This design was run with a modified .lib file in place of the original IHP SG13G2 PDK's. Gate delays, capacitances and power were changed (see the excerpt below), so these are not the results of the original IHP SG13G2. The PDK's .lef, .gds and wire RC files are unchanged.

$ cat src/rtl/lsu_if.sv
// Data-memory bus between the load/store unit and memory.
// master : load/store unit (drives request, address, write enable, strobes, write data)
// slave  : memory side (drives grant, response valid, read data)
//   bus_req    request, held until granted
//   bus_addr   word-aligned byte address
//   bus_we     1 = store, 0 = load
//   bus_wstrb  byte strobes (0 for loads)
//   bus_wdata  lane-replicated store data
//   bus_gnt    request accepted
//   bus_rvalid load data / store ack
//   bus_rdata  load data, valid with bus_rvalid
interface lsu_if;
   logic        bus_req;
   logic [31:0] bus_addr;
   logic        bus_we;
   logic [3:0]  bus_wstrb;
   logic [31:0] bus_wdata;
   logic        bus_gnt;
   logic        bus_rvalid;
   logic [31:0] bus_rdata;

   modport master (
      output bus_req, bus_addr, bus_we, bus_wstrb, bus_wdata,
      input  bus_gnt, bus_rvalid, bus_rdata
   );

   modport slave (
      input  bus_req, bus_addr, bus_we, bus_wstrb, bus_wdata,
      output bus_gnt, bus_rvalid, bus_rdata
   );
endinterface

$ cat src/rtl/lsu.sv
// Load/store unit. Accepts one memory instruction from execute, runs a
// request/grant/response transaction on the data bus, and returns an
// extended load result or a store completion to writeback. The pipeline is
// stalled while the transaction is in flight.
//
// Ports:
//   clk, rst        core clock, synchronous active-high reset
//   lsu_i_valid     memory instruction present
//   lsu_i_addr      byte address
//   lsu_i_wdata     store data (low bits used per size)
//   lsu_i_we        1 = store, 0 = load
//   lsu_i_size      00 byte, 01 half, 10 word, 11 illegal
//   lsu_i_unsigned  zero-extend loads
//   lsu_o_ready     idle, can accept
//   lsu_o_stall     hold PC and upstream registers
//   lsu_o_done      one-cycle completion pulse
//   lsu_o_err       one-cycle error pulse (with done)
//   lsu_o_rdata     extended load data, valid with done
//   bus             data-memory bus (master side)
//
// state | meaning
// ------+---------------------------------------------------------
// IDLE  | ready; accepts a new instruction
// REQ   | bus_req held high until grant or timeout
// WAIT  | granted, waiting for rvalid or timeout
// RESP  | done pulse with registered result
// ERR   | done + err pulse, rdata = 0 (misaligned or timeout)
module lsu #(
   parameter int unsigned TIMEOUT_CYCLES = 255
) (
   input  logic        clk,
   input  logic        rst,
   input  logic        lsu_i_valid,
   input  logic [31:0] lsu_i_addr,
   input  logic [31:0] lsu_i_wdata,
   input  logic        lsu_i_we,
   input  logic [1:0]  lsu_i_size,
   input  logic        lsu_i_unsigned,
   output logic        lsu_o_ready,
   output logic        lsu_o_stall,
   output logic        lsu_o_done,
   output logic        lsu_o_err,
   output logic [31:0] lsu_o_rdata,
   lsu_if.master       bus
);

   localparam logic [2:0] IDLE = 3'd0;
   localparam logic [2:0] REQ  = 3'd1;
   localparam logic [2:0] WAIT = 3'd2;
   localparam logic [2:0] RESP = 3'd3;
   localparam logic [2:0] ERR  = 3'd4;

   localparam logic [1:0] SZ_B = 2'b00;
   localparam logic [1:0] SZ_H = 2'b01;
   localparam logic [1:0] SZ_W = 2'b10;

   // A zero TIMEOUT_CYCLES disables the timeout; the compare value is then unused.
   localparam logic        TO_EN   = (TIMEOUT_CYCLES != 0);
   localparam logic [15:0] TO_LAST = 16'(TIMEOUT_CYCLES - 1);

   logic [2:0]  state;
   logic [15:0] to_cnt;
   logic [31:0] addr_q;
   logic        we_q;
   logic [1:0]  size_q;
   logic        uns_q;
   logic [3:0]  strb_q;
   logic [31:0] wdata_q;
   logic [31:0] rdata_q;

   logic        misaligned;
   logic [3:0]  strb_n;
   logic [31:0] wdata_n;
   logic [7:0]  lane_b;
   logic [15:0] lane_h;
   logic [31:0] ext_rdata;
   logic        timeout;

   always_comb begin
      misaligned = 1'b0;
      case (lsu_i_size)
         SZ_B:    misaligned = 1'b0;
         SZ_H:    misaligned = lsu_i_addr[0];
         SZ_W:    misaligned = (lsu_i_addr[1:0] != 2'b00);
         default: misaligned = 1'b1;
      endcase
   end

   // Store lane build: data is replicated across lanes so memory can pick
   // the bytes it needs using only the strobes.
   always_comb begin
      wdata_n = lsu_i_wdata;
      strb_n  = 4'b0000;
      case (lsu_i_size)
         SZ_B: begin
            wdata_n = {4{lsu_i_wdata[7:0]}};
            strb_n  = 4'b0001 << lsu_i_addr[1:0];
         end
         SZ_H: begin
            wdata_n = {2{lsu_i_wdata[15:0]}};
            strb_n  = lsu_i_addr[1] ? 4'b1100 : 4'b0011;
         end
         SZ_W:    strb_n = 4'b1111;
         default: strb_n = 4'b0000;
      endcase
      if (!lsu_i_we) begin
         strb_n = 4'b0000;
      end
   end

   // Load lane select and extension from the latched access attributes.
   always_comb begin
      lane_b    = 8'h00;
      lane_h    = 16'h0000;
      ext_rdata = 32'h0000_0000;
      case (addr_q[1:0])
         2'd0:    lane_b = bus.bus_rdata[7:0];
         2'd1:    lane_b = bus.bus_rdata[15:8];
         2'd2:    lane_b = bus.bus_rdata[23:16];
         default: lane_b = bus.bus_rdata[31:24];
      endcase
      lane_h = addr_q[1] ? bus.bus_rdata[31:16] : bus.bus_rdata[15:0];
      case (size_q)
         SZ_B:    ext_rdata = uns_q ? {24'h0, lane_b} : {{24{lane_b[7]}}, lane_b};
         SZ_H:    ext_rdata = uns_q ? {16'h0, lane_h} : {{16{lane_h[15]}}, lane_h};
         default: ext_rdata = bus.bus_rdata;
      endcase
      if (we_q) begin
         ext_rdata = 32'h0000_0000;
      end
   end

   // The counter spans REQ and WAIT together; a gnt/rvalid in the final
   // cycle still wins over the timeout.
   always_comb begin
      timeout = 1'b0;
      if (TO_EN && (to_cnt == TO_LAST)) begin
         timeout = ((state == REQ) && !bus.bus_gnt) ||
                   ((state == WAIT) && !bus.bus_rvalid);
      end
   end

   always_ff @(posedge clk) begin
      if (rst) begin
         state   <= IDLE;
         to_cnt  <= 16'h0000;
         addr_q  <= 32'h0000_0000;
         we_q    <= 1'b0;
         size_q  <= 2'b00;
         uns_q   <= 1'b0;
         strb_q  <= 4'b0000;
         wdata_q <= 32'h0000_0000;
         rdata_q <= 32'h0000_0000;
      end else begin
         case (state)
            IDLE: begin
               if (lsu_i_valid) begin
                  addr_q  <= lsu_i_addr;
                  we_q    <= lsu_i_we;
                  size_q  <= lsu_i_size;
                  uns_q   <= lsu_i_unsigned;
                  strb_q  <= strb_n;
                  wdata_q <= wdata_n;
                  to_cnt  <= 16'h0000;
                  rdata_q <= 32'h0000_0000;
                  state   <= misaligned ? ERR : REQ;
               end
            end
            REQ: begin
               to_cnt <= to_cnt + 16'd1;
               if (bus.bus_gnt) begin
                  state <= WAIT;
               end else if (timeout) begin
                  state <= ERR;
               end
            end
            WAIT: begin
               to_cnt <= to_cnt + 16'd1;
               if (bus.bus_rvalid) begin
                  rdata_q <= ext_rdata;
                  state   <= RESP;
               end else if (timeout) begin
                  state <= ERR;
               end
            end
            RESP:    state <= IDLE;
            ERR:     state <= IDLE;
            default: state <= IDLE;
         endcase
      end
   end

   assign lsu_o_ready = (state == IDLE);
   assign lsu_o_stall = (state == REQ) || (state == WAIT) ||
                        ((state == IDLE) && lsu_i_valid);
   assign lsu_o_done  = (state == RESP) || (state == ERR);
   assign lsu_o_err   = (state == ERR);
   // rdata_q is cleared at accept and only loaded on rvalid, so it reads 0 in ERR.
   assign lsu_o_rdata = rdata_q;

   assign bus.bus_req   = (state == REQ);
   assign bus.bus_addr  = {addr_q[31:2], 2'b00};
   assign bus.bus_we    = we_q;
   assign bus.bus_wstrb = strb_q;
   assign bus.bus_wdata = wdata_q;

endmodule

$ cat src/flat_wrapper.sv
// flat-port wrapper written by rule: the top's interface ports become plain ports
module lsu_flat 
#(
   parameter int unsigned TIMEOUT_CYCLES = 255
)
  (clk, rst, lsu_i_valid, lsu_i_addr, lsu_i_wdata, lsu_i_we, lsu_i_size, lsu_i_unsigned, lsu_o_ready, lsu_o_stall, lsu_o_done, lsu_o_err, lsu_o_rdata, bus_bus_req, bus_bus_addr, bus_bus_we, bus_bus_wstrb, bus_bus_wdata, bus_bus_gnt, bus_bus_rvalid, bus_bus_rdata);
  lsu_if bus_i ();
  input  logic clk;
  input  logic rst;
  input  logic lsu_i_valid;
  input  logic [31:0] lsu_i_addr;
  input  logic [31:0] lsu_i_wdata;
  input  logic lsu_i_we;
  input  logic [1:0] lsu_i_size;
  input  logic lsu_i_unsigned;
  output logic lsu_o_ready;
  output logic lsu_o_stall;
  output logic lsu_o_done;
  output logic lsu_o_err;
  output logic [31:0] lsu_o_rdata;
  output wire logic [$bits(bus_i.bus_req)-1:0] bus_bus_req;
  output wire logic [$bits(bus_i.bus_addr)-1:0] bus_bus_addr;
  output wire logic [$bits(bus_i.bus_we)-1:0] bus_bus_we;
  output wire logic [$bits(bus_i.bus_wstrb)-1:0] bus_bus_wstrb;
  output wire logic [$bits(bus_i.bus_wdata)-1:0] bus_bus_wdata;
  input wire logic [$bits(bus_i.bus_gnt)-1:0] bus_bus_gnt;
  input wire logic [$bits(bus_i.bus_rvalid)-1:0] bus_bus_rvalid;
  input wire logic [$bits(bus_i.bus_rdata)-1:0] bus_bus_rdata;
  assign bus_bus_req = bus_i.bus_req;
  assign bus_bus_addr = bus_i.bus_addr;
  assign bus_bus_we = bus_i.bus_we;
  assign bus_bus_wstrb = bus_i.bus_wstrb;
  assign bus_bus_wdata = bus_i.bus_wdata;
  assign bus_i.bus_gnt = bus_bus_gnt;
  assign bus_i.bus_rvalid = bus_bus_rvalid;
  assign bus_i.bus_rdata = bus_bus_rdata;
  lsu #(.TIMEOUT_CYCLES(TIMEOUT_CYCLES)) u_core (.clk(clk), .rst(rst), .lsu_i_valid(lsu_i_valid), .lsu_i_addr(lsu_i_addr), .lsu_i_wdata(lsu_i_wdata), .lsu_i_we(lsu_i_we), .lsu_i_size(lsu_i_size), .lsu_i_unsigned(lsu_i_unsigned), .lsu_o_ready(lsu_o_ready), .lsu_o_stall(lsu_o_stall), .lsu_o_done(lsu_o_done), .lsu_o_err(lsu_o_err), .lsu_o_rdata(lsu_o_rdata), .bus(bus_i));
endmodule
$ cat config.mk
export PLATFORM = ihp-sg13g2
export DESIGN_NAME = lsu_flat
export DESIGN_NICKNAME = d
export VERILOG_FILES = /design/src/rtl/lsu_if.sv /design/src/rtl/lsu.sv /design/src/flat_wrapper.sv
export SDC_FILE = /design/constraint.sdc
export NUM_CORES = 1
export LEC_CHECK = 0
export ABC_CLOCK_PERIOD_IN_PS = 2350
export BUFFER_PORTS_ARGS = -buffer_cell sg13g2_buf_2
export CAP_MARGIN = 20
export CORE_MARGIN = 24
export CORE_UTILIZATION = 54
export CTS_CLUSTER_SIZE = 8
export DETAILED_ROUTE_END_ITERATION = 7
export LIB_FILES = /design/modified/sg13g2_stdcell_typ_1p20V_25C.lib
export PLACE_DENSITY_LB_ADDON = 0.15
export SKIP_CTS_REPAIR_TIMING = 1
export SKIP_LAST_GASP = 1
export SYNTH_ARGS = -nofsm -noshare
export SYNTH_HDL_FRONTEND = slang
export SYNTH_SLANG_ARGS = --single-unit
$ cat constraint.sdc
create_clock -name clk -period 2.35 [get_ports clk]
set_input_delay 0.47 -clock clk [delete_from_list [all_inputs] [get_ports clk]]
set_output_delay 0.47 -clock clk [all_outputs]
set_load 0.005 [all_outputs]
$ cat ihp-sg13g2_excerpts/config.mk
# Some lines of ihp-sg13g2/config.mk
# The design's config.mk overrides what is set with ?=.
export DONT_USE_CELLS += \
sg13g2_lgcp_1 \
sg13g2_sighold \
sg13g2_slgcp_1 \
sg13g2_dfrbp_2
export CORE_MARGIN ?= 17.5
export PLACE_DENSITY ?= 0.65
export MIN_ROUTING_LAYER    ?= Metal2
export MAX_ROUTING_LAYER    ?= Metal5
$ cat ihp-sg13g2_excerpts/tech.lef
# Some lines of ihp-sg13g2/lef/sg13g2_tech.lef
LAYER Metal1
  TYPE ROUTING ;
  DIRECTION HORIZONTAL ;
  PITCH 0.42 ;
  WIDTH 0.16 ;
END Metal1
LAYER Metal2
  TYPE ROUTING ;
  DIRECTION VERTICAL ;
  PITCH 0.48 ;
  WIDTH 0.20 ;
END Metal2
LAYER Metal3
  TYPE ROUTING ;
  DIRECTION HORIZONTAL ;
  PITCH 0.42 ;
  WIDTH 0.20 ;
END Metal3
LAYER Metal4
  TYPE ROUTING ;
  DIRECTION VERTICAL ;
  PITCH 0.48 ;
  WIDTH 0.20 ;
END Metal4
LAYER Metal5
  TYPE ROUTING ;
  DIRECTION HORIZONTAL ;
  PITCH 0.42 ;
  WIDTH 0.20 ;
END Metal5
# Some lines of ihp-sg13g2/lef/sg13g2_stdcell.lef
SITE CoreSite
  CLASS CORE ;
  SIZE 0.48 BY 3.78 ;
END CoreSite
$ cat ihp-sg13g2_excerpts/setRC.tcl
# Some lines of ihp-sg13g2/setRC.tcl
# Resistance in kohm and capacitance in pF, per um of wire. Final timing uses extracted values instead.
set_layer_rc -layer Metal2 -resistance 2.53519E-03 -capacitance 1.69121E-04
set_layer_rc -layer Metal3 -resistance 1.54329E-03 -capacitance 1.82832E-04
set_layer_rc -layer Metal4 -resistance 6.31424E-04 -capacitance 1.66454E-04
set_layer_rc -layer Metal5 -resistance 6.84051E-04 -capacitance 8.57431E-05
set_wire_rc -signal -resistance 2.07259E-03 -capacitance 1.73072E-04
set_wire_rc -clock -resistance 2.48603E-03 -capacitance 1.44812E-04
$ cat ihp-sg13g2_excerpts/modified/cells.lib
/* modified .lib (not the original values) */
/* Excerpt of the modified library that the flow read. It holds, for a selection of cell families,
   the type with the most total area after synthesis of run 1. It also covers part of the worst
   setup path after layout of run 1. Delay tables are given for some arcs of that path, cut to the
   rows and columns near its slews and loads. The other tables are samples, cut to their first index
   points. Everything else is left out. */
/* /design/modified/sg13g2_stdcell_typ_1p20V_25C.lib (modified) */
library (sg13g2_stdcell_typ_1p20V_25C) {
  delay_model : table_lookup;
  capacitive_load_unit (1,pf);
  leakage_power_unit : "1pW";
  time_unit : "1ns";
  voltage_unit : "1V";
  nom_voltage : 1.2;
  power_lut_template (POWER_7x7ds1) {
    variable_1 : input_transition_time;
    variable_2 : total_output_net_capacitance;
  }
  lu_table_template (TIMING_DELAY_7x7ds1) {
    variable_1 : input_net_transition;
    variable_2 : total_output_net_capacitance;
  }
  power_lut_template (passive_POWER_7x1ds1) {
    variable_1 : input_transition_time;
  }
  cell (sg13g2_a21oi_1) {
    area : 9.072;
    cell_leakage_power : 45.7908;
    pin (Y) {
      direction : "output";
      function : "!((A1*A2)+B1)";
      timing () {
        related_pin : "A1";
        timing_sense : negative_unate;
        timing_type : combinational;
        cell_rise (TIMING_DELAY_7x7ds1) {
          index_1 ("0.0186, 0.0966, 0.174");
          index_2 ("0.001, 0.0234, 0.039");
          values ( \
            "0.0445647, 0.169768, 0.255299", \
            "0.0690154, 0.200604, 0.286538", \
            "0.0823998, 0.226529, 0.313557" \
          );
        }
      }
      internal_power () {
        related_pin : "B1";
        rise_power (POWER_7x7ds1) {
          index_1 ("0.0186, 0.0966");
          index_2 ("0.001, 0.0234, 0.039");
          values ( \
            "0.00224888, 0.00269757, 0.00265618", \
            "0.00218927, 0.00244801, 0.00249617" \
          );
        }
      }
    }
    pin (A1) {
      direction : "input";
      capacitance : 0.00286322;
    }
    pin (A2) {
      direction : "input";
      capacitance : 0.00289702;
    }
    pin (B1) {
      direction : "input";
      capacitance : 0.00273438;
    }
  }
  cell (sg13g2_and2_1) {
    area : 9.072;
    cell_leakage_power : 68.805;
    pin (X) {
      direction : "output";
      function : "(A*B)";
      timing () {
        related_pin : "A";
        timing_sense : positive_unate;
        timing_type : combinational;
        cell_rise (TIMING_DELAY_7x7ds1) {
          index_1 ("0.0186, 0.0966, 0.174");
          index_2 ("0.001, 0.0234");
          values ( \
            "0.0550269, 0.112118", \
            "0.0817444, 0.139643", \
            "0.0992771, 0.157862" \
          );
        }
      }
    }
    pin (A) {
      direction : "input";
      capacitance : 0.00244086;
    }
    pin (B) {
      direction : "input";
      capacitance : 0.00243468;
    }
  }
  cell (sg13g2_buf_1) {
    area : 7.2576;
    cell_leakage_power : 58.468;
    pin (X) {
      direction : "output";
      function : "A";
      timing () {
        related_pin : "A";
        timing_sense : positive_unate;
        timing_type : combinational;
        cell_rise (TIMING_DELAY_7x7ds1) {
          index_1 ("0.0966, 0.174, 0.3294");
          index_2 ("0.001, 0.0234");
          values ( \
            "0.102888, 0.185043", \
            "0.128697, 0.211766", \
            "0.164806, 0.251353" \
          );
        }
      }
    }
    pin (A) {
      direction : "input";
      capacitance : 0.00244446;
    }
  }
  cell (sg13g2_buf_2) {
    area : 9.072;
    pin (X) {
      direction : "output";
      function : "A";
      timing () {
        related_pin : "A";
        timing_sense : positive_unate;
        timing_type : combinational;
        cell_rise (TIMING_DELAY_7x7ds1) {
          index_1 ("0.0186, 0.0966, 0.174");
          index_2 ("0.001, 0.0468, 0.078");
          values ( \
            "0.0695247, 0.15649, 0.210759", \
            "0.11595, 0.204257, 0.258466", \
            "0.145989, 0.236132, 0.290424" \
          );
        }
      }
    }
    pin (A) {
      direction : "input";
      capacitance : 0.0028288;
    }
  }
  cell (sg13g2_dfrbpq_1) {
    area : 48.9888;
    cell_leakage_power : 403.308;
    pin (Q) {
      direction : "output";
      function : "IQ";
      timing () {
        related_pin : "CLK";
        timing_sense : non_unate;
        timing_type : rising_edge;
        cell_rise (TIMING_DELAY_7x7ds1) {
          index_1 ("0.0186, 0.0966");
          index_2 ("0.0234, 0.039");
          values ( \
            "0.257005, 0.307252", \
            "0.301254, 0.351635" \
          );
        }
      }
    }
    pin (CLK) {
      direction : "input";
      capacitance : 0.00279738;
      internal_power () {
        rise_power (passive_POWER_7x1ds1) {
          index_1 ("0.0186, 0.0966, 0.174");
          values ( \
            "0.00961072, 0.00927463, 0.0092976" \
          );
        }
      }
    }
    pin (D) {
      direction : "input";
      capacitance : 0.00143382;
    }
    pin (RESET_B) {
      direction : "input";
      capacitance : 0.00513753;
    }
    ff (IQ,IQN) {
      clear : "RESET_B'";
      clocked_on : "CLK";
      next_state : "D";
    }
  }
  cell (sg13g2_inv_1) {
    area : 5.4432;
    cell_leakage_power : 35.2818;
    pin (Y) {
      direction : "output";
      function : "!(A)";
      timing () {
        related_pin : "A";
        timing_sense : negative_unate;
        timing_type : combinational;
        cell_rise (TIMING_DELAY_7x7ds1) {
          index_1 ("0.0186, 0.0966");
          index_2 ("0.001, 0.0234, 0.039");
          values ( \
            "0.0217986, 0.0899907, 0.135825", \
            "0.0422234, 0.135022, 0.182683" \
          );
        }
      }
    }
    pin (A) {
      direction : "input";
      capacitance : 0.0025807;
    }
  }
  cell (sg13g2_mux2_1) {
    area : 18.144;
    cell_leakage_power : 93.6088;
    pin (X) {
      direction : "output";
      function : "(!S*A0)+(S*A1)";
      timing () {
        related_pin : "A0";
        timing_sense : positive_unate;
        timing_type : combinational;
        cell_rise (TIMING_DELAY_7x7ds1) {
          index_1 ("0.0186, 0.0966, 0.174");
          index_2 ("0.001, 0.0234");
          values ( \
            "0.099536, 0.188509", \
            "0.144279, 0.233672", \
            "0.174726, 0.265244" \
          );
        }
      }
    }
    pin (A0) {
      direction : "input";
      capacitance : 0.00247469;
    }
    pin (A1) {
      direction : "input";
      capacitance : 0.0025673;
    }
    pin (S) {
      direction : "input";
      capacitance : 0.00449478;
    }
  }
  cell (sg13g2_nand2_1) {
    area : 7.2576;
    cell_leakage_power : 57.6844;
    pin (Y) {
      direction : "output";
      function : "!(A*B)";
      timing () {
        related_pin : "B";
        timing_sense : negative_unate;
        timing_type : combinational;
        cell_fall (TIMING_DELAY_7x7ds1) {
          index_1 ("0.0966, 0.174");
          index_2 ("0.001, 0.0234");
          values ( \
            "0.0489494, 0.135349", \
            "0.0606564, 0.161014" \
          );
        }
      }
      internal_power () {
        related_pin : "B";
        rise_power (POWER_7x7ds1) {
          index_1 ("0.0186, 0.0966, 0.174");
          index_2 ("0.001, 0.0234, 0.039");
          values ( \
            "0.00178388, 0.0019188, 0.00189623", \
            "0.00164437, 0.00179431, 0.00179907", \
            "0.00175076, 0.00173792, 0.00177185" \
          );
        }
      }
    }
    pin (A) {
      direction : "input";
      capacitance : 0.0026262;
    }
    pin (B) {
      direction : "input";
      capacitance : 0.00271009;
    }
  }
  cell (sg13g2_nor2_1) {
    area : 7.2576;
    cell_leakage_power : 67.9973;
    pin (Y) {
      direction : "output";
      function : "!(A+B)";
      timing () {
        related_pin : "B";
        timing_sense : negative_unate;
        timing_type : combinational;
        cell_rise (TIMING_DELAY_7x7ds1) {
          index_1 ("0.0966, 0.174, 0.3294");
          index_2 ("0.001, 0.0234");
          values ( \
            "0.0618174, 0.215379", \
            "0.0749147, 0.250636", \
            "0.0927888, 0.312558" \
          );
        }
      }
    }
    pin (A) {
      direction : "input";
      capacitance : 0.00319271;
    }
    pin (B) {
      direction : "input";
      capacitance : 0.00306501;
    }
  }
  cell (sg13g2_o21ai_1) {
    area : 9.072;
    cell_leakage_power : 67.1192;
    pin (Y) {
      direction : "output";
      function : "!((A1+A2)*B1)";
      timing () {
        related_pin : "A1";
        timing_sense : negative_unate;
        timing_type : combinational;
        cell_rise (TIMING_DELAY_7x7ds1) {
          index_1 ("0.0186, 0.0966, 0.174");
          index_2 ("0.001, 0.0234");
          values ( \
            "0.0534732, 0.178902", \
            "0.0762786, 0.204826", \
            "0.0911072, 0.227012" \
          );
        }
      }
    }
    pin (A1) {
      direction : "input";
      capacitance : 0.00337155;
    }
    pin (A2) {
      direction : "input";
      capacitance : 0.0033406;
    }
    pin (B1) {
      direction : "input";
      capacitance : 0.00320963;
    }
  }
  cell (sg13g2_or2_1) {
    area : 9.072;
    cell_leakage_power : 60.8944;
    pin (X) {
      direction : "output";
      function : "(A+B)";
      timing () {
        related_pin : "B";
        timing_sense : positive_unate;
        timing_type : combinational;
        cell_rise (TIMING_DELAY_7x7ds1) {
          index_1 ("0.0186, 0.0966");
          index_2 ("0.001, 0.0234");
          values ( \
            "0.0516688, 0.116638", \
            "0.085501, 0.15116" \
          );
        }
      }
    }
    pin (A) {
      direction : "input";
      capacitance : 0.00232062;
    }
    pin (B) {
      direction : "input";
      capacitance : 0.00215929;
    }
  }
  cell (sg13g2_tiehi) {
    area : 7.2576;
    cell_leakage_power : 24.9684;
    pin (L_HI) {
      direction : "output";
      function : "1";
    }
  }
  cell (sg13g2_xnor2_1) {
    area : 14.5152;
    cell_leakage_power : 161.657;
    pin (Y) {
      direction : "output";
      function : "!(A^B)";
      timing () {
        related_pin : "A";
        timing_sense : non_unate;
        timing_type : combinational;
        cell_rise (TIMING_DELAY_7x7ds1) {
          index_1 ("0.0186, 0.0966");
          index_2 ("0.001, 0.0234, 0.039");
          values ( \
            "0.0473246, 0.162181, 0.240422", \
            "0.0712859, 0.190167, 0.268725" \
          );
        }
      }
    }
    pin (A) {
      direction : "input";
      capacitance : 0.00522826;
    }
    pin (B) {
      direction : "input";
      capacitance : 0.00473213;
    }
  }
}
Results with the modified .lib:
# The excerpt's cells in the synthesized netlist of run 1
[synth_cells_by_type] lib_cell="dfrbpq_1" count=123 area_um2=6025.6
[synth_cells_by_type] lib_cell="nand2_1" count=139 area_um2=1008.8
[synth_cells_by_type] lib_cell="a21oi_1" count=91 area_um2=825.6
[synth_cells_by_type] lib_cell="mux2_1" count=25 area_um2=453.6
[synth_cells_by_type] lib_cell="nor2_1" count=62 area_um2=450.0
[synth_cells_by_type] lib_cell="buf_1" count=53 area_um2=384.7
[synth_cells_by_type] lib_cell="o21ai_1" count=35 area_um2=317.5
[synth_cells_by_type] lib_cell="buf_2" count=22 area_um2=199.6
[synth_cells_by_type] lib_cell="xnor2_1" count=9 area_um2=130.6
[synth_cells_by_type] lib_cell="and2_1" count=9 area_um2=81.6
[synth_cells_by_type] lib_cell="inv_1" count=12 area_um2=65.3
[synth_cells_by_type] lib_cell="or2_1" count=4 area_um2=36.3
[synth_cells_by_type] lib_cell="tiehi" count=1 area_um2=7.3
[synth_cells_by_type] lib_cell="other types (22)" count=156 area_um2=1856.9
[synth_cells_by_type] lib_cell="all cells" count=741 area_um2=11843.3

# Cell delays on the worst setup path of the routed design of run 1
# With extracted wires. A load is pins plus wire; the timer also models wire resistance, so a delay can differ from the table's value at that load.
[layout_launch] path_type="reg-to-output" launch_clk_at_ns=0.4875
[layout_arcs] lib_cell="dfrbpq_1" arc="CLK to Q" edges="rise to rise" wire_delay_in_ns=0.0000 in_slew_ns=0.0296 load_cap_pF=0.0372 cell_delay_ns=0.3072
[layout_arcs] lib_cell="buf_1" arc="A to X" edges="rise to rise" wire_delay_in_ns=0.0010 in_slew_ns=0.1809 load_cap_pF=0.0223 cell_delay_ns=0.2093
[layout_arcs] lib_cell="buf_1" arc="A to X" edges="rise to rise" wire_delay_in_ns=0.0002 in_slew_ns=0.1233 load_cap_pF=0.0222 cell_delay_ns=0.1896
[layout_arcs] lib_cell="nand2_1" arc="B to Y" edges="rise to fall" wire_delay_in_ns=0.0002 in_slew_ns=0.1218 load_cap_pF=0.0163 cell_delay_ns=0.1146
[layout_arcs] lib_cell="nor2_1" arc="B to Y" edges="fall to rise" wire_delay_in_ns=0.0002 in_slew_ns=0.0998 load_cap_pF=0.0054 cell_delay_ns=0.0930
[layout_arcs] lib_cell="or2_1" arc="B to X" edges="rise to rise" wire_delay_in_ns=0.0000 in_slew_ns=0.0793 load_cap_pF=0.0033 cell_delay_ns=0.0848
[layout_arcs] lib_cell="buf_2" arc="A to X" edges="rise to rise" wire_delay_in_ns=0.0000 in_slew_ns=0.0279 load_cap_pF=0.0085 cell_delay_ns=0.0893
[layout_path_end] arrival_ns=1.5771 t_required_ns=1.8800 path_slack_ns=0.3029

Results with the modified .lib:
==> metrics, run 1 <==
initial antenna violation count 0; count of routing violations after the opening detailed-route iteration 346; IO Port Bufs 208; ports placed on the boundary 211; sequential-to-total area share from yosys stat 50.9%; CTS H-Tree Depth 5; starting utilization of the core area a little under three fifths; pin slew with the least headroom to its limit 0.433 ns; Well-Tap Cells 0; class of the worst hold path in2reg; number of detailed-routing iterations run before antenna repair 4; half-perimeter wire length after detailed placement 22.5 mm; data arrival time of the critical path about 1.6 ns; clk slew on worst S/H paths 0.03 ns; Metal2 wire length 14.6 mm; total of flip-flops plus latches after synthesis roughly 120; post-detailed-routing wire length around 28 mm; most used flip-flop cell after synthesis dfrbpq_1; number of antenna diodes 0; y dimension of the die 196 um; Worst Setup End Kind primary output; number of global-route vias before repair 6178; Net count, final 1205; Hold Vio Cnt, Final 0; total global routing overflow 0; Peak Freq 488 MHz; Metal4 WL post-DR 859 um; source of the worst register-to-register timing path u_core.state[1]; via total after detailed routing 5911; clock tree from TritonCTS built; type of element launching the critical path flip-flop; Setup-failing EPs final 0; static power due to leakage around 230 nW; worst-path cell chain buf_1 > buf_1 > nand2_1 > nor2_1 > or2_1 > buf_2; Synth cell types 35; pin count of the biggest net entering global routing 17; number of buffers and inverters on the critical path 3; run status finished, violations left; worst-skew pair later-pin latency 0.49 ns; worst endpoint required time approximately 1.9 ns; Post-Synthesis Cell Area 11800 um2; Critical path origin u_core.state[1]; die outline area 38500 um2; share of layout cells above drive strength 1 between 20 and 25%; setup TNS 0 ns; Setup CP Type reg2out; number of clock sinks 123; Max Transition Viols Final 0; number of buffers created by CTS 49; period utilization between 80 and 90%; count of unresolved DRC violations after routing 0; first-pass GRT wire length 42.3 mm; Metal3 WL roughly 12 mm; violations in the final reports fanout limit; gate count of the mapped netlist ~740; number of rows in the core area 38; total routing resource utilization after global routing 9.66%; PwrDens 398 nW/um2; Placer Congestion 0.576; residual antenna-violating net count after detailed routing 0; CP peak stage delay around 0.31 ns; cell family contributing the most delay on the critical path buffers and inverters; critical path peak fanout 8; clk buf depth 3; Relative slew margins 82.7%; via/cell ratio 5.36; Max-Cap Viols 0; relative area change from synthesis to final layout 32.8%; hold path startpoint lsu_i_addr[12]; CP most frequent cell buf_1; number of max-fanout violations in the final report 1; Critical Path Slowest Stage Cell dfrbpq_1; total power draw 6.26 mW; root buf cell buf_8; Peak VDD IR 9130 uV; final critical delay including setup and external delays 2.05 ns; final routed wire length divided by cell count between 20 and 30 um; width of the chip about 200 um; Avg Inst Size Synth 16.0 um2; unrepaired setup endpoints after global routing false; CORE AREA approximately 21000 um2; final core occ 74.1%; Syn. warnings 1; setup skew after layout 0.00922 ns
==> logic make-up after synthesis <==
logic type,after synthesis,share of synthesized area (%)
AO/OA/AOI/OAI,172,14.3
multiplexers,25,3.83
XOR/XNOR,12,1.47
AND/OR/NAND/NOR,303,20.9
other,2,0.123
buffers and inverters,104,8.52
flip-flops,123,50.9
==> state kept, by name, summed over array words and instances (netlist names) <==
name                  count
u_core.addr_q            32
u_core.bus.bus_wdata     32
u_core.lsu_o_rdata       32
u_core.to_cnt            16
u_core.bus.bus_wstrb      4
u_core.state              3
u_core.size_q             2
u_core.bus.bus_we         1
u_core.uns_q              1
==> metal layers <==
layer   share of wire, %  track usage (%)  vias up
Metal5                 0                0        -
Metal4               3.1            0.126        0
Metal3                45             15.3      133
Metal2                52             24.1     2610
Metal1                 -                -     3168
==> worst register-to-register path: stages, from the launching register on <==
cell	delay, ns
dfrbpq_1	0.28
buf_1	0.19
buf_1	0.17
nand2_1	0.09
nand4_1	0.26
buf_1	0.22
nor3_1	0.13
xnor2_1	0.10
nor2_1	0.04
==> where the power goes <==
| part | internal, mW | switching, mW |
|---|---|---|
| logic | 0.218 | 0.273 |
| clock network | 2.33 | 0.829 |
| registers | 2.57 | 0.0365 |
==> through the flow <==
stage	hold slack, ns	setup slack (ns)	cells	area (um2)
after floorplan	0.287	1.09	864	12700
after global placement	0.288	0.697	1049	14200
after detailed placement	0.294	0.664	1049	14200
after CTS	0.130	0.285	1103	15700
after global routing	0.135	0.161	1103	15700
final	0.162	0.303	1103	15700
==> path summary, 6_finish.rpt <==
kind | slack (ns) | cells past startpoint | end
max | 0.30 | 6 | lsu_o_done
min | 0.16 | 3 | u_core.addr_q[12]
max reg2reg | 0.73 | 8 | u_core.to_cnt[5]
min reg2reg | 0.30 | 2 | u_core.bus.bus_wstrb[3]
==> cell usage in the layout (no fill, tap or decap), types with 12 or more instances in the layout <==
master / count
buf_8: 33
buf_1: 68
nor2b_1: 20
tiehi: 123
buf_2: 214
a21oi_1: 91
inv_1: 12
dfrbpq_1: 123
nor3_1: 28
nand2_1: 139
a22oi_1: 28
o21ai_1: 35
nor2_1: 62
buf_16: 16
mux2_1: 25
==> cells in the mapped netlist (4+ instances only) <==
cell type,count,area [um2]
nand2_1,139,1010
dfrbpq_1,123,6030
a21oi_1,91,826
nor2_1,62,450
buf_1,53,385
o21ai_1,35,318
a22oi_1,28,304
nor3_1,28,254
mux2_1,25,454
buf_2,22,200
nor2b_1,20,181
inv_1,12,65.3
a21o_1,9,114
a221oi_1,9,131
and2_1,9,81.6
buf_8,9,212
nand3_1,9,81.6
xnor2_1,9,131
nand2b_1,8,72.6
buf_4,7,102
nand4_1,6,65.3
and4_1,5,72.6
or2_1,4,36.3
==> final cells by class <==
type	instances	area, um2
Sequential cell	123	6030
Fill cell	974	5500
Multi-Input combinational cell	512	4800
Timing Repair Buffer	277	2390
Clock buffer	54	1550
Tie cell	125	907
Inverter	12	65.3
Note: power is estimated with default switching activity, not from simulation.
==> inputs of run 2 (changes only) <==
CORE_ASPECT_RATIO = 1.1   (was unset)
Results with the modified .lib:
==> run 2 against run 1 <==
Compared with the run above:
- the run still ends with fanout limit unresolved
- combinational power about the same
- global-route usage about the same
- maximum frequency is 8.1% higher
- die area is essentially flat
- core utilization is 0.35 points lower
- total power is essentially flat
- flip-flop and latch count unchanged
- clock skew is 0.00087 ns lower
- via count is 0.69% higher
- critical path type unchanged
==> metrics, run 2 (synthesis gave the netlist of run 1 again) <==
via/cell ratio 5.40 (was 5.36); violations in the final reports fanout limit (unchanged); critical path peak fanout 8 (unchanged); CORE AREA 21300 um2 (was 21200 um2); final critical delay including setup and external delays 1.89 ns (was 2.05 ns); y dimension of the die 203 um (was 196 um); Placer Congestion 0.584 (was 0.576); total routing resource utilization after global routing 9.69% (was 9.66%); pin count of the biggest net entering global routing 17 (unchanged); Setup-failing EPs final 0 (unchanged); count of routing violations after the opening detailed-route iteration 353 (was 346); die outline area 38500 um2 (about the same); Critical path origin u_core.state[1] (unchanged); worst hold slack after final layout 0.168 ns (was 0.162 ns); slack of the worst reg-to-reg path 0.83 ns (was 0.73 ns); number of max-fanout violations in the final report 1 (unchanged); Setup CP Type reg2out (unchanged); PwrDens 398 nW/um2 (about the same); width of the chip 189 um (was 196 um); total power draw 6.25 mW (was 6.26 mW); run status finished, violations left (unchanged); CP most frequent cell buf_1 (unchanged); setup TNS 0 ns (unchanged); Critical Path Slowest Stage Cell dfrbpq_1 (unchanged); static power due to leakage 231 nW (was 233 nW); cell depth of the worst flop-to-flop path 7 (was 8); Relative slew margins 83.0% (was 82.7%); initial antenna violation count 0 (unchanged); CTS H-Tree Depth 5 (unchanged); Peak Freq 528 MHz (was 488 MHz); number of rows in the core area 40 (was 38); total global routing overflow 0 (unchanged); source of the worst register-to-register timing path u_core.state[2] (was u_core.state[1]); class of the worst hold path in2reg (unchanged); starting utilization of the core area 55.5% (was 55.8%); data arrival time of the critical path 1.42 ns (was 1.58 ns); Well-Tap Cells 0 (unchanged); most common cell after layout, fill and taps aside buf_2 (unchanged); design area 15700 um2 (unchanged); post-placement worst setup slack 0.663 ns (was 0.664 ns); ports placed on the boundary 211 (unchanged); worst endpoint required time 1.88 ns (about the same); count of unresolved DRC violations after routing 0 (unchanged); pin slew with the least headroom to its limit 0.427 ns (was 0.433 ns); number of global-route vias before repair 6201 (was 6178); Logic pwr share 7.8% (about the same); worst hold path cell count 3 (unchanged); number of antenna diodes 0 (unchanged); most frequent cells in the layout buf_2, nand2_1, dfrbpq_1, tiehi, a21oi_1 (unchanged); worst-path cell chain buf_1 > buf_1 > nor3_1 > or2_1 > buf_2 (was buf_1 > buf_1 > nand2_1 > nor2_1 > or2_1 > buf_2); share of layout cells above drive strength 1 24.3% (unchanged); number of detailed-routing iterations run before antenna repair 4 (unchanged); hold path startpoint lsu_i_addr[7] (was lsu_i_addr[12]); total placed instance area 14200 um2 (unchanged); Worst Setup End Kind primary output (unchanged); setup skew after layout 0.00835 ns (was 0.00922 ns); final setup margin 0.456 ns (was 0.303 ns); number of buffers created by CTS 49 (unchanged); via total after detailed routing 5952 (was 5911); residual antenna-violating net count after detailed routing 0 (unchanged); CP peak stage delay 0.23 ns (was 0.31 ns); unrepaired setup endpoints after global routing false (unchanged); Net count, final 1205 (unchanged); clock tree from TritonCTS built (unchanged); clk slew on worst S/H paths 0.03 ns (about the same); number of clock sinks 123 (unchanged); Max Transition Viols Final 0 (unchanged); final routed wire length divided by cell count 25.4 um (was 25.3 um); worst-skew pair later-pin latency 0.48 ns (was 0.49 ns); type of element launching the critical path flip-flop (unchanged); Power Internal 5.12 mW (about the same); part of the total power dissipated in sequential elements 41.7% (was 41.6%); number of non-filler instances in the completed layout 1103 (unchanged); period utilization 80.6% (was 87.1%); Max-Cap Viols 0 (unchanged); Peak VDD IR 5260 uV (was 9130 uV); root buf cell buf_8 (unchanged); IO Port Bufs 208 (unchanged); clk buf depth 3 (unchanged); relative area change from synthesis to final layout 32.8% (unchanged); half-perimeter wire length after detailed placement 22.6 mm (was 22.5 mm); Hold Vio Cnt, Final 0 (unchanged); post-detailed-routing wire length 28.0 mm (was 27.9 mm); share of total power in the clock network 50.5% (about the same); first-pass GRT wire length 42.5 mm (was 42.3 mm); final core occ 73.7% (was 74.1%); switching power total 1.14 mW (about the same); switching part of the total 18.2% (about the same); Placed Cells incl. Taps 1049 (unchanged)
[run 2: cell counts in the layout (fill, tap and decap cells not counted)]
No cell type changed its count.
[run 2: critical path, delay by kind of cell, from the launching register on]
family / cells / cell delay, ns
buffers and inverters: 3 / 0.52
DFF: 1 / 0.23
and+or+nand+nor: 2 / 0.20
[run 2: path summary, 6_finish.rpt]
| kind | endpoint |
|---|---|
| hold / removal | u_core.addr_q[7] |
| hold reg to reg | u_core.lsu_o_rdata[6] |
| setup / recovery | lsu_o_done |
| setup reg to reg | u_core.to_cnt[13] |
[run 2: power by group through the flow]
stage	Clock (mW)	Sequential [mW]	Combinational, mW
global placement	0	2.63	0.481
detailed placement	0	2.63	0.486
floorplan	0	2.61	0.307
finish	3.16	2.61	0.490
global route	3.29	2.61	0.549
CTS	3.18	2.61	0.490
[run 2: area by class of cell]
cell class | count | area [um2]
clock buffer | 54 | 1550
fill | 1050 | 5600
inverter | 12 | 65.3
multi-input combinational | 512 | 4800
sequential | 123 | 6030
tie | 125 | 907
timing repair buffer | 277 | 2390
[run 2: per-layer routing]
metal   vias to the layer above  GRT usage [%]  routed length [um]
Metal5                        -              0                   0
Metal4                        0          0.103                 587
Metal3                      113           15.1               12200
Metal2                     2661           24.6               15200
Metal1                     3178              -                   -
==> inputs of run 3 (changes only) <==
ABC_CLOCK_PERIOD_IN_PS = 1600   (was 2350)
CORE_UTILIZATION = 48   (was 54)
clock period = 1.6 ns   (was 2.35 ns; I/O delays follow)
Results with the modified .lib:
==> run 3 against run 2 <==
Compared with the run above:
- the flow still finishes with violations (fanout limit)
- hold slack worse by 0.15 ns
- via count rose by 0.55%
- worst setup slack got worse by 0.41 ns
- combinational power rose by 57%
- count of clock-buffer cells in the layout unchanged
- cell count grew 2.6%
- critical endpoint is now lsu_o_stall
==> metrics, run 3 (synthesis gave the netlist of run 1 again) <==
run status finished, violations left (unchanged); violations in the final reports fanout limit (unchanged); number of buffers and inverters on the critical path 3 (unchanged); starting utilization of the core area 49.8% (was 55.5%); Metal4 WL post-DR 825 um (was 587 um); number of antenna diodes 0 (unchanged); Peak Freq 644 MHz; Max-Cap Viols 0 (unchanged); Peak VDD IR 6740 uV (was 5260 uV); post-placement worst setup slack 0.138 ns (was 0.663 ns); critical path peak fanout 4 (was 8); ports placed on the boundary 211 (unchanged); final routed wire length divided by cell count 25.1 um (was 25.4 um); Relative slew margins 86.4% (was 83.0%); Logic pwr share 8.3% (was 7.8%); Net count, final 1234 (was 1205); worst-skew pair later-pin latency 0.49 ns (was 0.48 ns); most frequent cells in the layout buf_2, nand2_1, tiehi (was buf_2, nand2_1, dfrbpq_1, tiehi, a21oi_1); first-pass GRT wire length 42.3 mm (was 42.5 mm); Power Internal 7.56 mW (was 5.12 mW); Hold Vio Cnt, Final 0 (unchanged); number of buffers created by CTS 49 (unchanged); number of non-filler instances in the completed layout 1132 (was 1103); Metal3 WL 12.6 mm (was 12.2 mm); CTS H-Tree Depth 5 (unchanged); cell family contributing the most delay on the critical path buffers and inverters (unchanged); switching power total 1.67 mW (was 1.14 mW); slack of the worst reg-to-reg path 0.22 ns (was 0.83 ns); setup TNS 0 ns (unchanged); CORE AREA 23800 um2 (was 21300 um2); period utilization 97.0%; Metal2 wire length 15.0 mm (was 15.2 mm); half-perimeter wire length after detailed placement 23.2 mm (was 22.6 mm); pin count of the biggest net entering global routing 17 (unchanged); via/cell ratio 5.29 (was 5.40); Well-Tap Cells 0 (unchanged); root buf cell buf_8 (unchanged); final critical delay including setup and external delays 1.55 ns; clk buf depth 3 (unchanged); total global routing overflow 0 (unchanged); count of unresolved DRC violations after routing 0 (unchanged); Setup CP Type in2out (was reg2out); clock tree from TritonCTS built (unchanged); share of layout cells above drive strength 1 25.6% (was 24.3%); type of element launching the critical path input pin (was flip-flop); clk slew on worst S/H paths 0.03 ns (about the same); top routing layer in use Metal5 (was Metal4); via total after detailed routing 5985 (was 5952); share of total power in the clock network 50.2% (was 50.5%); pin slew with the least headroom to its limit 0.340 ns (was 0.427 ns); part of the total power dissipated in sequential elements 41.5% (was 41.7%); die outline area 42100 um2 (was 38500 um2); final setup margin 0.0482 ns (was 0.456 ns); Placed Cells incl. Taps 1063 (was 1049); CP most frequent cell buf_2 (was buf_1); initial antenna violation count 0 (unchanged); static power due to leakage 290 nW (was 231 nW); number of max-fanout violations in the final report 1 (unchanged); count of routing violations after the opening detailed-route iteration 339 (was 353); number of rows in the core area 42 (was 40); CP peak stage delay 0.45 ns (was 0.23 ns); setup skew after layout 0.0146 ns (was 0.00835 ns); residual antenna-violating net count after detailed routing 0 (unchanged); number of fillers in the final layout 1210 (was 1050); number of clock sinks 123 (unchanged); data arrival time of the critical path 1.23 ns (was 1.42 ns); worst endpoint required time 1.28 ns (was 1.88 ns); number of global-route vias before repair 6170 (was 6201); Max Transition Viols Final 0 (unchanged); Worst Setup End Kind primary output (unchanged); total routing resource utilization after global routing 8.89% (was 9.69%); switching part of the total 18.1% (was 18.2%); Setup-failing EPs final 0 (unchanged); relative area change from synthesis to final layout 36.4% (was 32.8%); Placer Congestion 0.597 (was 0.584); PwrDens 571 nW/um2 (was 398 nW/um2); post-detailed-routing wire length 28.5 mm (was 28.0 mm); most common cell after layout, fill and taps aside buf_2 (unchanged); unrepaired setup endpoints after global routing true (was false); y dimension of the die 213 um (was 203 um); number of detailed-routing iterations run before antenna repair 5 (was 4); IO Port Bufs 208 (unchanged); width of the chip 198 um (was 189 um); worst-path cell chain dlygate4sd3_1 > buf_2 > or3_1 > and3_2 > buf_2 (was buf_1 > buf_1 > nor3_1 > or2_1 > buf_2); class of the worst hold path in2reg (unchanged); Critical Path Slowest Stage Cell dlygate4sd3_1 (was dfrbpq_1)
==> run 3: cell count changes in the layout (fill, tap and decap cells not counted), moves of 3 or more <==
cell,previous run,this run
dlygate4sd3_1,0,7
dfrbpq_1,123,120
buf_2,214,222
dfrbpq_2,0,3
buf_8,33,36
buf_1,68,76
==> run 3: power by group through the flow <==
| stage | Sequential (mW) | Clock (mW) | Combinational [mW] |
|---|---|---|---|
| 5_1_grt | 3.84 | 4.85 | 0.855 |
| 2_1_floorplan | 3.84 | 0 | 0.451 |
| 6_report | 3.83 | 4.63 | 0.767 |
| 3_3_place_gp | 3.86 | 0 | 0.728 |
| 4_1_cts | 3.83 | 4.68 | 0.737 |
| 3_5_place_dp | 3.86 | 0 | 0.735 |
==> run 3: final cells by class <==
class | instances | area (um2) | share of cell area, %
tie | 125 | 907 | 5.61
timing repair buffer | 306 | 2780 | 17.2
clock buffer | 54 | 1550 | 9.59
multi-input combinational | 512 | 4830 | 29.9
sequential | 123 | 6030 | 37.3
inverter | 12 | 65.3 | 0.404
==> run 3: worst paths after layout <==
check	from	end	cells after the start
max	lsu_i_valid	lsu_o_stall	5
min	lsu_i_addr[26]	u_core.addr_q[26]	3
max reg2reg	u_core.state[1]	u_core.addr_q[16]	7
min reg2reg	u_core.bus.bus_wstrb[3]	u_core.bus.bus_wstrb[3]	2
==> run 3: worst min-delay path: stages <==
cell and delay (ns):
buf_2 0.07, nand2_1 0.03, a21oi_1 0.04
==> run 3: per-layer routing <==
| metal | track usage, % | up-vias |
|---|---|---|
| Metal4 | 0.0950 | 2 |
| Metal2 | 22.2 | 2633 |
| Metal3 | 14.2 | 119 |
| Metal5 | 0 | - |
| Metal1 | - | 3231 |
==> run 3: per-stage QoR <==
step | util [%] | cell area (um2) | hold WS (ns) | power (mW)
CTS | 66.7 | 15900 | -0.00223 | 9.25
global route | 68.0 | 16200 | 0.000972 | 9.54
global placement | 60.2 | 14300 | 0.288 | 4.59
finish | 68.0 | 16200 | 0.0172 | 9.23
floorplan | - | 12700 | 0.287 | 4.29
detailed placement | 60.2 | 14300 | 0.292 | 4.60
